**config.mk**
```make
export PLATFORM = asap7
export DESIGN_NAME = band_peak_smoother
export DESIGN_NICKNAME = d
export VERILOG_FILES = /design/src/rtl/band_peak_smoother.sv
export SDC_FILE = /design/constraint.sdc
export NUM_CORES = 1
export LEC_CHECK = 0
export ABC_CLOCK_PERIOD_IN_PS = 284
export BUFFER_PORTS_ARGS = -buffer_cell BUFx2_ASAP7_75t_R
export CAP_MARGIN = 15
export CORE_MARGIN = 2
export CORE_UTILIZATION = 50
export CORNER = TC
export CTS_CLUSTER_SIZE = 40
export DETAILED_ROUTE_END_ITERATION = 6
export GPL_ROUTABILITY_DRIVEN = 1
export PLACE_DENSITY = 0.76
export SKIP_CTS_REPAIR_TIMING = 1
export SYNTH_ARGS = -nofsm -noshare
export SYNTH_HDL_FRONTEND = slang
export SYNTH_SLANG_ARGS = --single-unit
```
**constraint.sdc**
```tcl
# times in ps, capacitances in fF
create_clock -name clk -period 284 [get_ports clk]
set_input_delay 28.4 -clock clk [delete_from_list [all_inputs] [get_ports clk]]
set_output_delay 28.4 -clock clk [all_outputs]
set_load 1 [all_outputs]
```
**src/rtl/band_peak_smoother.sv**
```systemverilog
// band_peak_smoother: collects one 16-band frame over valid/ready, clamps each band to 0..MAX_VAL,
// and commits all bands at once. Define BAND_DECAY_EN to build per-band peak-hold with linear decay.
module band_peak_smoother #(
  parameter int DATA_W      = 24,
  parameter int MAX_VAL     = 32767,
  parameter int DECAY_STEP  = 512,
  parameter int HOLD_FRAMES = 4
) (
  input  logic                     clk,
  input  logic                     rst_n,
  input  logic                     in_valid,
  output logic                     in_ready,
  input  logic signed [DATA_W-1:0] in_data,
  input  logic                     in_last,
  output logic        [DATA_W-1:0] f0,
  output logic        [DATA_W-1:0] f1,
  output logic        [DATA_W-1:0] f2,
  output logic        [DATA_W-1:0] f3,
  output logic        [DATA_W-1:0] f4,
  output logic        [DATA_W-1:0] f5,
  output logic        [DATA_W-1:0] f6,
  output logic        [DATA_W-1:0] f7,
  output logic        [DATA_W-1:0] f8,
  output logic        [DATA_W-1:0] f9,
  output logic        [DATA_W-1:0] f10,
  output logic        [DATA_W-1:0] f11,
  output logic        [DATA_W-1:0] f12,
  output logic        [DATA_W-1:0] f13,
  output logic        [DATA_W-1:0] f14,
  output logic        [DATA_W-1:0] f15,
  output logic                     done,
  output logic                     frame_err
);

  if (HOLD_FRAMES < 0 || HOLD_FRAMES > 15) begin : g_hold_chk
    $error("HOLD_FRAMES must fit the 4-bit hold counter (0..15)");
  end
  if (DECAY_STEP < 0 || DECAY_STEP > MAX_VAL) begin : g_step_chk
    $error("DECAY_STEP must lie in 0..MAX_VAL");
  end
  if (MAX_VAL <= 0 || MAX_VAL >= (2 ** (DATA_W - 1))) begin : g_max_chk
    $error("MAX_VAL must be positive and representable as a signed DATA_W value");
  end

  localparam logic [DATA_W-1:0] MAX_V = DATA_W'(MAX_VAL);

  // COLLECT: in_ready=1, beats land in the pending bank | COMMIT: bubble cycle, pending bank -> f
  typedef enum logic {
    COLLECT = 1'b0,
    COMMIT  = 1'b1
  } state_t;

  state_t            state_q, state_d;
  logic [3:0]        band_idx_q, band_idx_d;
  logic              done_q, done_d;
  logic              frame_err_q, frame_err_d;
  logic              accept;
  logic              commit;
  logic              idx_last;
  logic [DATA_W-1:0] c;
  logic [DATA_W-1:0] pend_d;
  logic [DATA_W-1:0] f_q    [16];
  logic [DATA_W-1:0] pend_q [16];

  always_comb begin
    state_d     = state_q;
    band_idx_d  = band_idx_q;
    done_d      = 1'b0;
    frame_err_d = 1'b0;
    accept      = 1'b0;
    commit      = 1'b0;
    in_ready    = (state_q == COLLECT);
    idx_last    = (band_idx_q == 4'd15);
    case (state_q)
      COLLECT: begin
        if (in_valid) begin
          accept = 1'b1;
          if (in_last && idx_last) begin
            state_d    = COMMIT;
            band_idx_d = '0;
          end else if (in_last || idx_last) begin
            band_idx_d  = '0;
            frame_err_d = 1'b1;
          end else begin
            band_idx_d = band_idx_q + 4'd1;
          end
        end
      end
      COMMIT: begin
        commit  = 1'b1;
        done_d  = 1'b1;
        state_d = COLLECT;
      end
      default: state_d = COLLECT;
    endcase
  end

  always_comb begin
    if (in_data[DATA_W-1]) begin
      c = '0;
    end else if (in_data > $signed(MAX_V)) begin
      c = MAX_V;
    end else begin
      c = $unsigned(in_data);
    end
  end

`ifdef BAND_DECAY_EN
  localparam logic [DATA_W-1:0] DSTEP     = DATA_W'(DECAY_STEP);
  localparam logic [3:0]        HOLD_INIT = 4'(HOLD_FRAMES);

  logic [3:0]        h_q     [16];
  logic [3:0]        hpend_q [16];
  logic [3:0]        h_cur;
  logic [3:0]        hpend_d;
  logic [DATA_W-1:0] cur;
  logic [DATA_W-1:0] decayed;

  // Values never exceed MAX_VAL, so the guarded subtract cannot wrap.
  always_comb begin
    cur     = f_q[band_idx_q];
    h_cur   = h_q[band_idx_q];
    decayed = (cur > DSTEP) ? (cur - DSTEP) : '0;
    if (c >= cur) begin
      pend_d  = c;
      hpend_d = HOLD_INIT;
    end else if (h_cur != 4'd0) begin
      pend_d  = cur;
      hpend_d = h_cur - 4'd1;
    end else begin
      pend_d  = (c > decayed) ? c : decayed;
      hpend_d = 4'd0;
    end
  end

  always_ff @(posedge clk or negedge rst_n) begin
    if (!rst_n) begin
      for (int i = 0; i < 16; i++) begin
        h_q[i]     <= '0;
        hpend_q[i] <= '0;
      end
    end else begin
      if (accept) hpend_q[band_idx_q] <= hpend_d;
      if (commit) h_q <= hpend_q;
    end
  end
`else
  always_comb pend_d = c;
`endif

  always_ff @(posedge clk or negedge rst_n) begin
    if (!rst_n) begin
      state_q     <= COLLECT;
      band_idx_q  <= '0;
      done_q      <= 1'b0;
      frame_err_q <= 1'b0;
    end else begin
      state_q     <= state_d;
      band_idx_q  <= band_idx_d;
      done_q      <= done_d;
      frame_err_q <= frame_err_d;
    end
  end

  // A complete frame rewrites all 16 pending entries, so an aborted frame needs no explicit flush.
  always_ff @(posedge clk or negedge rst_n) begin
    if (!rst_n) begin
      for (int i = 0; i < 16; i++) begin
        f_q[i]    <= '0;
        pend_q[i] <= '0;
      end
    end else begin
      if (accept) pend_q[band_idx_q] <= pend_d;
      if (commit) f_q <= pend_q;
    end
  end

  assign done      = done_q;
  assign frame_err = frame_err_q;
  assign f0  = f_q[0];
  assign f1  = f_q[1];
  assign f2  = f_q[2];
  assign f3  = f_q[3];
  assign f4  = f_q[4];
  assign f5  = f_q[5];
  assign f6  = f_q[6];
  assign f7  = f_q[7];
  assign f8  = f_q[8];
  assign f9  = f_q[9];
  assign f10 = f_q[10];
  assign f11 = f_q[11];
  assign f12 = f_q[12];
  assign f13 = f_q[13];
  assign f14 = f_q[14];
  assign f15 = f_q[15];

endmodule

```
Yosys cells after proc, flatten, opt, wreduce, memory -nomap -nowiden
Cells that the tools add are included.
- multiply operators: 0
- bitwise logic cells: 2
- muxes and demuxes: 17
- $lt $le $gt $ge: 3
- divide/modulo/power cells: 0
- reduce and logical (&&, ||, !) cells: 4
- $add $sub $neg: 1
- shift operators: 0
- equal/unequal tests: 1
- operator list (cell ; number):
    bitwise mux 384 bit ; 1
    demux 24 bit (select 4 bit) ; 1
    two-way mux 23 bit ; 2
    > comparator 24 x 16 -> 1 bit, second input constant ; 1
    two-way mux 24 bit ; 1
    two-way mux 1 bit ; 9
    two-way mux 4 bit ; 2
    >= comparator 5 bit, second input constant ; 1
    < comparator 5 x 1 -> 1 bit, second input constant ; 1
    NOT 4 -> 5 bit ; 1
    adder 4 x 1 -> 4 bit, second input constant ; 1
    equality test 4 bit, second input constant ; 1
    logical AND 1 bit ; 2
    case mux 1 bit (2 select lines) ; 1
    AND reduction 2 bit ; 1
    logical OR 1 bit ; 1
    NOT 1 bit ; 1
- register bits: 775
- bits in writable memories: 0
- output and inout bits: 387
- memories: 0
- input bits: 28
- memory bits (read-only): 0
- latch bits: 0

Depth between registers and ports, before layout
Gate-level depths: netlist (run 1).
- depth in word-level cells: 6
- gate-level depth with buffers: 7
- depth with buffers taken out: 4

Worst setup path before layout (run 1)
OpenSTA, ideal clock, no wires.
- path kind: register -> register
- start point: register band_idx_q[1]
- end point: register pend_q[125] in the netlist's numbering
- data required time: 256.9 ps
- data arrival time: 270.1 ps
- setup slack: -13.2 ps
- stages on the path, launching flop included: 8
- library setup time: 27.1 ps
- period minus slack after synthesis: 297.2 ps
- cells stage by stage: DFFASRHQNx1 > BUFx2 > INVx1 > AND5x1 > BUFx3 > NAND2x1 > BUFx3 > OAI22x1
- longest elaborated chain between the ends: 6
- ends and longest elaborated chain (element ; line ; source):
    from (decl) ; 54 ; logic [3:0] band_idx_q, band_idx_d;
    from (signal assigned) ; 159 ; band_idx_q <= band_idx_d;
    NOT 4 -> 5 bit (implied by the code) * ; 173 ; if (accept) pend_q[band_idx_q] <= pend_d;
    >= comparator 5 bit (implied by the code) or < comparator 5 x 1 -> 1 bit (tied branches) ; 173 ;
    logical AND 1 bit (implied by the code) ; 173 ;
    two-way mux 24 bit (implied by the code) ; 173 ;
    demux 24 bit (select 4 bit) * ; 173 ;
    bitwise mux 384 bit * ; 173 ;
    to (signal, indexed assignment) ; 173 ;
    to (decl) ; 63 ; logic [DATA_W-1:0] pend_q [16];
Every way passes the cells marked *; elsewhere a longest branch is shown, timed or not.
A chain may end at the register's enable or synchronous reset.

Worst setup path after layout (run 1)
- start point: register state_q
- end point: register f_q (netlist bit f14[1])
- longest elaborated chain between the ends: 1
- ends and longest elaborated chain (element ; line ; source):
    from (decl) ; 53 ; state_t state_q, state_d;
    from (signal assigned) ; 158 ; state_q <= state_d;
    two-way mux 1 bit ; 74 ; case (state_q)
    to (signal assigned) ; 174 ; if (commit) f_q <= pend_q;
    to (decl) ; 62 ; logic [DATA_W-1:0] f_q [16];
Every way passes these cells.

==> results of run 1 <==
[report_power, final]
group | total (mW) | internal [mW] | leakage (nW) | switching, mW
registers | 2.71 | 2.29 | 80.6 | 0.419
clock network | 1.43 | 0.722 | 15.9 | 0.711
logic | 0.725 | 0.357 | 171 | 0.368
[metal layers]
layer	part of all wire, %	GRT usage, %	wire [µm]
M4	15	3.79	1130
M3	48	20.1	3490
M7	0	0	0
M5	3.6	1.97	264
M6	0	0	0
M2	33	24.1	2400
[logic make-up after synthesis]
logic type	Yosys count	share of synthesized area [%]
other	2	0.0287
AND/OR/NAND/NOR	304	9.13
buffers and inverters	518	10.5
flip-flops	487	60.5
AO/OA/AOI/OAI	488	19.8
XOR/XNOR	1	0.0525
[worst reg2reg max path, delay by kind of cell, from the launching register on]
| family | cells | stage delay, ps |
|---|---|---|
| compound gates | 1 | 26 |
| buf+inv | 4 | 105 |
| flops | 1 | 67 |
| simple gates | 1 | 65 |
[worst paths after layout]
kind | slack [ps] | end | cells after the start
worst max-delay path | 2 | f14[1] | 6
worst max register to register | 2 | f14[1] | 6
max in group asynchronous | 84 | f3[13] | 7
worst min-delay path | 4 | pend_q[202] | 5
min in group asynchronous | 8 | pend_q[298] | 5
worst min register to register | 57 | pend_q[24] | 1
[through the flow]
stage / util, % / hold slack (ps)
global route: 60.5 / 0.759
CTS: 59.9 / -76.7
floorplan: - / 7.24
global placement: 58.0 / 33.8
finish: 60.5 / 3.58
detailed placement: 58.0 / 33.3
[cell usage in the layout, fill, tap and decap left out, types with 2 or more instances in the layout]
cell type	n
OA21x2	241
OR4x1	4
DFFASRHQNx1	487
BUFx6f	36
BUFx8	8
AND4x1	5
TIELOx1	144
NAND2x2	5
TIEHIx1	487
BUFx2	315
INVx1	248
NOR2x1	4
AND5x1	6
BUFx16f	24
OR3x1	2
INVx3	7
BUFx10	9
OAI22x1	242
NAND2x1	252
NOR2x2	15
INVx4	2
AND3x1	2
AO21x1	2
BUFx3	43
AND2x2	6
[cell type report]
type	instances	area (µm²)
Sequential cell	487	185
Fill cell	2831	236
Tie cell	631	27.6
Clock inverter	11	1.39
Inverter	250	11.0
Multi-Input combinational cell	793	88.7
Timing Repair Buffer	401	33.9
Tap cell	180	5.25
Clock buffer	36	9.55
==> results.cfg, run 1 <==
[critical_path]
path_delay_family = buffers and inverters
cp.required_ps = 361
cp-startpoint = state_q
critPathKind = register to register
cp-end-kind = register
start_kind = register
path_buf_inv = 4
critPathArrivalTime_ps = 359
r2r-start = state_q
crit_fanout = 83
cpPeakStageDelay_ps = 67
crit_chain = BUFx6f -> INVx4 -> BUFx10 -> BUFx24 -> NAND2x1 -> OA21x2
cp_slowest_cell = DFFASRHQNx1

[cts]
tritoncts = built
clock_latency_ps = 98
cts_max_level = 1
cts_buffers = 26
cts_root_buf = BUFx8
clockBufferDepth = 3
clk_pin_slew_worst_paths_ps = 20
cts_sinks = 487

[synthesis]
yosysWarnings = 1
synth_area_um2 = 305
yosys-top-cells-area = DFFASRHQNx1 (60%), OAI22x1 (12%), OA21x2 (8.1%), NAND2x1 (7.4%), BUFx2 (5.2%)
post_synth.cell_area_avg_um2 = 0.170
synth_commonest_cells = DFFASRHQNx1 (487), NAND2x1 (257), INVx1 (250)
yosysTopAreaCell = DFFASRHQNx1
yosysMostFrequentCell = DFFASRHQNx1
synth_cell_type_count = 28
ys_seq_elements = 487
async_reset_ff_share_pct = 100
synth_top_area_share_pct = 60.5
synthCells = 1800
synth-main-ff-cell = DFFASRHQNx1
seq_area_frac_synth_pct = 60.5

[floorplanning]
coreArea_um2 = 598
die_area_um2 = 824
io_pins = 415
die_y_um = 28.7
row_count = 90
die_x_um = 28.7
initial_utilization_pct = 51.0

[drt]
drt_iter0_drc = 584
drc_errors = 0
drtAntennaViolNets = 0
routed_via_density = 7.09
post_drt_wl_per_cell_um = 2.61
routed_wl_um = 7290
first_pass_iters = 6
via_count = 19800

[timing]
min_period_over_period_pct = 99.4
hold_viol = 0
tightest_slew_ps = 176
finalClockSkew_ps = 9.29
setup_ws_ps = 1.66
finalSetupViolations = 0
fmax_mhz = 3540
fin_crit_ps = 282
max_slew_margin_pct = 45.1
rsz0062_at_grt = yes
slew_viol_final = 0
setup_tns_ps = 0

[placed_design]
dp.cells = 2695
io_buffer_count = 270
place.gp.congestion = 0.579
pre_cts_ws_ps = 7.54
placed_area_um2 = 347
dp_hpwl_um = 5180

[job]
max_cap_violations = 0

[cells_and_area]
antenna_cells = 0
area_growth_pct = 18.6
final_design_area_no_fill_um2 = 362
largest_reg_flops = 240
fin_cells = 2789
drive_gt1_share_pct = 27.6
final_nets = 2618
top_register = pend_q

[power]
irDropWorstVdd_uv = 5710
power_density_nw_per_um2 = 13400
power_leakage_nw = 268
power_mw = 4.86

[grt]
grt_pass1_wl_um = 10700
grt_overflow = 0
grt_max_degree = 92
grt_pass1_vias = 17400
track_usage_pct = 10.2

[status]
status = finished, final reports clean

[hold_path]
hold_class = input port to register
hp-start = in_data[10]
(Power assumes the default switching activity.)
==> inputs of run 2 (changes only) <==
- CORE_MARGIN: 2 -> not set
- CTS_CLUSTER_SIZE: 40 -> 28
==> run 2 against run 1 <==
Compared with the run above: the flow now finishes with violations (hold timing, setup timing); die area down 13%; critical path type unchanged; global-route usage up 1.1 points; critical endpoint is now f11[13]; highest routed layer is now M6; clock-buffer cell count up 7; flip-flop and latch count unchanged.
==> results.cfg, run 2 (synthesized netlist as in run 1, its figures left out) <==
[cts]
cts_sinks = 487
tritoncts = built
clock_latency_ps = 99
cts_buffers = 26
cts_root_buf = BUFx8
cts_max_level = 1
clk_pin_slew_worst_paths_ps = 18
clockBufferDepth = 3

[timing]
hold_viol = 1
max_slew_margin_pct = 8.33
min_period_over_period_pct = 127
fin_crit_ps = 361
setup_tns_ps = -2410
slew_viol_final = 0
tightest_slew_ps = 293
finalSetupViolations = 77
finalClockSkew_ps = 10.8
fmax_mhz = 2770
setup_ws_ps = -77.1
hold_ws_ps = -0.279

[drt]
routed_wl_um = 6860
routed_via_density = 7.07
drtAntennaViolNets = 0
wl_m2_um = 2250
wl_m4_um = 1020
post_drt_wl_per_cell_um = 2.46
first_pass_iters = 4
drt_iter0_drc = 598
via_count = 19700
routed.top_layer = M6
drc_errors = 0
wl_m3_um = 3360

[critical_path]
r2r-start = state_q
cp-end-kind = register
critPathKind = register to register
crit_end = f11[13]
r2r_slack_ps = -77
cp.required_ps = 364
cp_slowest_cell = BUFx4
reg2reg_depth = 5
cpPeakStageDelay_ps = 90
rr_endpoint = f11[13]
crit_chain = INVx4 -> BUFx24 -> BUFx4 -> NAND2x1 -> OA21x2
cp-startpoint = state_q
critPathArrivalTime_ps = 441
crit_fanout = 101
start_kind = register

[floorplanning]
coreArea_um2 = 606
die_area_um2 = 713
die_y_um = 26.7
io_pins = 415
initial_utilization_pct = 50.3
row_count = 91
die_x_um = 26.7

[grt]
track_usage_pct = 11.2
grt_max_degree = 87
grt_pass1_vias = 17400
grt_pass1_wl_um = 10200
grt_overflow = 0

[cells_and_area]
layout_common_cells = DFFASRHQNx1 (487), TIEHIx1 (487), BUFx2 (312), NAND2x1 (255), INVx1 (248)
fin_cells = 2791
final_nets = 2618
drive_gt1_share_pct = 27.5
final_design_area_no_fill_um2 = 363
area_growth_pct = 18.8
top_register = pend_q
antenna_cells = 0
fillers = 2849
largest_reg_flops = 240

[power]
p_sw_mw = 1.48
power_density_nw_per_um2 = 13500
p_int_mw = 3.41
irDropWorstVdd_uv = 6490
power_leakage_nw = 270
swShare_pct = 30.3
power_frac_clock_pct = 29.9
combinationalPowerShare_pct = 14.6
seq_power_share_pct = 55.5

[placed_design]
place.gp.congestion = 0.591
dp.cells = 2705
placed_area_um2 = 348
io_buffer_count = 270
dp_hpwl_um = 4820

[hold_path]
hold_class = input port to asynchronous set/reset pin

[status]
status = finished, violations left
violations = hold timing, setup timing

[job]
max_cap_violations = 0
run 2: power groups by stage:
stage               Combinational [mW]  Clock (mW)  Sequential (mW)
floorplan                        0.572           0             2.69
global placement                 0.678           0             2.75
detailed placement               0.697           0             2.76
CTS                              0.700        1.47             2.72
global route                     0.758        1.52             2.74
finish                           0.717        1.46             2.72
run 2: metal layers:
| metal | vias to the layer above | global-route usage [%] |
|---|---|---|
| M1 | 6621 | - |
| M2 | 11100 | 27.9 |
| M3 | 1719 | 22.3 |
| M4 | 281 | 3.23 |
| M5 | 3 | 2.15 |
| M6 | 0 | 0 |
| M7 | - | 0 |
run 2: worst min-delay path by stage:
stage                     startpoint       endpoint  slack, ps  cells after the start
after global routing      in_data[8]     pend_q[32]        0.1                      5
after CTS                      rst_n          f9[8]        -68                      1
after global placement         rst_n         f2[14]         41                      1
final                          rst_n    pend_q[108]       -0.3                      4
after floorplan                rst_n  band_idx_q[0]          7                      0
after detailed placement       rst_n          f9[8]         38                      1
run 2: cell type report:
cell class | count | area [µm²] | share of cell area [%]
clock buffer | 43 | 10.5 | 2.90
tap | 182 | 5.31 | 1.46
tie | 631 | 27.6 | 7.61
multi-input combinational | 793 | 88.6 | 24.4
inverter | 250 | 11.0 | 3.03
timing repair buffer | 401 | 34.4 | 9.48
clock inverter | 4 | 0.583 | 0.161
sequential | 487 | 185 | 50.9
run 2: metrics by stage:
step           util (%)  power (mW)  hold slack (ps)  setup slack, ps
2_1_floorplan         -        3.26             7.24            -8.99
3_3_place_gp       57.4        3.42             40.7             18.9
4_1_cts            59.2        4.88            -67.5            -3.55
5_1_grt            59.8        5.02            0.117            -61.3
3_5_place_dp       57.4        3.46             38.2             12.2
6_report           59.8        4.90           -0.279            -77.1
run 2: worst max-delay path, delay by kind of cell (launching register included):
kind / cells / cell delay (ps)
buf+inv: 3 / 137
flops: 1 / 70
compound gates: 1 / 24
simple gates: 1 / 22
==> inputs of run 3 (changes only) <==
- PLACE_DENSITY: 0.76 -> 0.74
==> run 3 against run 2 <==
Compared with the run above: the run ends with setup timing unresolved; sequential power barely moved; final area fell by 0.63%; critical path depth did not move; clock skew fell by 1.1 ps; combinational power barely moved; critical path type unchanged; largest power group unchanged.
==> results.cfg, run 3 (synthesized netlist as in run 1, its figures left out) <==
[critical_path]
crit_fanout = 72
cp-end-kind = register
reg2reg_depth = 5
cp.required_ps = 357
critPathKind = register to register
r2r_slack_ps = -0.9
critPathArrivalTime_ps = 358
start_kind = register

[cells_and_area]
largest_reg_flops = 240
fin_cells = 2777
drive_gt1_share_pct = 27.2
area_growth_pct = 18.0
final_nets = 2604
top_register = pend_q
antenna_cells = 0
layout_common_cells = DFFASRHQNx1 (487), TIEHIx1 (487), BUFx2 (306), NAND2x1 (252), INVx1 (248)

[drt]
drc_errors = 0
post_drt_wl_per_cell_um = 2.47
drtAntennaViolNets = 0
routed_wl_um = 6850
first_pass_iters = 7
drt_iter0_drc = 550
via_count = 19600
routed_via_density = 7.07

[cts]
cts_root_buf = BUFx8
cts_sinks = 487
clockBufferDepth = 3
clk_pin_slew_worst_paths_ps = 18
clock_latency_ps = 99
tritoncts = built
cts_buffers = 26
cts_max_level = 1

[grt]
track_usage_pct = 11.2
grt_overflow = 0
grt_max_degree = 102
grt_pass1_vias = 17600
grt_pass1_wl_um = 10100

[status]
status = finished, violations left
violations = setup timing

[timing]
hold_viol = 0
min_period_over_period_pct = 100
slew_viol_final = 0
setup_ws_ps = -0.947
fmax_mhz = 3510
finalClockSkew_ps = 9.65
finalSetupViolations = 2
tightest_slew_ps = 231
max_slew_margin_pct = 27.9
fin_crit_ps = 285
setup_tns_ps = -1.06

[power]
seq_power_share_pct = 55.9
power_leakage_nw = 265
p_sw_mw = 1.48
irDropWorstVdd_uv = 5130
combinationalPowerShare_pct = 14.7
power_frac_clock_pct = 29.4
p_int_mw = 3.39
swShare_pct = 30.3
power_density_nw_per_um2 = 13500

[hold_path]
hold_class = input port to register
min_path_cells = 5

[floorplanning]
io_pins = 415
row_count = 91
die_area_um2 = 713
coreArea_um2 = 606
die_x_um = 26.7
die_y_um = 26.7
initial_utilization_pct = 50.3

[placed_design]
place.gp.congestion = 0.564
dp.cells = 2697
pre_cts_ws_ps = 9.11
dp_hpwl_um = 4730
io_buffer_count = 270

[job]
max_cap_violations = 0
==> run 3: power groups by stage <==
stage	combinational (mW)	clock [mW]	sequential [mW]
after floorplan	0.572	0	2.69
after global placement	0.678	0	2.75
after detailed placement	0.694	0	2.76
after CTS	0.699	1.45	2.71
after global routing	0.757	1.50	2.74
final	0.714	1.43	2.72
==> run 3: critical path, stage by stage (launching register included) <==
cell,delay (ps)
DFFASRHQNx1,80
INVx4,13
BUFx6f,26
BUFx10,39
NAND2x1,36
OA21x2,26
==> run 3: metal layers <==
| layer | GRT usage (%) | wire length (µm) |
|---|---|---|
| M7 | 0 | 0 |
| M6 | 0 | 0 |
| M5 | 2.14 | 253 |
| M4 | 3.16 | 925 |
| M3 | 22.6 | 3340 |
| M2 | 27.4 | 2330 |
==> run 3: path summary, 6_finish.rpt <==
path / end / start
min reg2reg: pend_q[350] / pend_q[350]
max reg2reg: f12[5] / state_q
min in group asynchronous: f8[7] / rst_n
min: pend_q[33] / in_data[9]
max in group asynchronous: f4[14] / rst_n
max: f12[5] / state_q
==> run 3: cell type report <==
class / count / area, µm²
tie: 631 / 27.6
timing repair buffer: 387 / 32.4
fill: 2957 / 246
multi-input combinational: 793 / 88.7
clock buffer: 41 / 10.1
sequential: 487 / 185
tap: 182 / 5.31
clock inverter: 6 / 0.510
inverter: 250 / 11.0
==> run 3: through the flow <==
step	utilization [%]	instance area [µm²]	power, mW	hold WS, ps
2_1_floorplan	-	333	3.26	7.24
3_3_place_gp	57.2	347	3.42	40.5
3_5_place_dp	57.2	347	3.45	39.8
4_1_cts	59.0	358	4.86	-70.5
5_1_grt	59.4	360	5.00	0.295
6_report	59.4	360	4.87	3.95
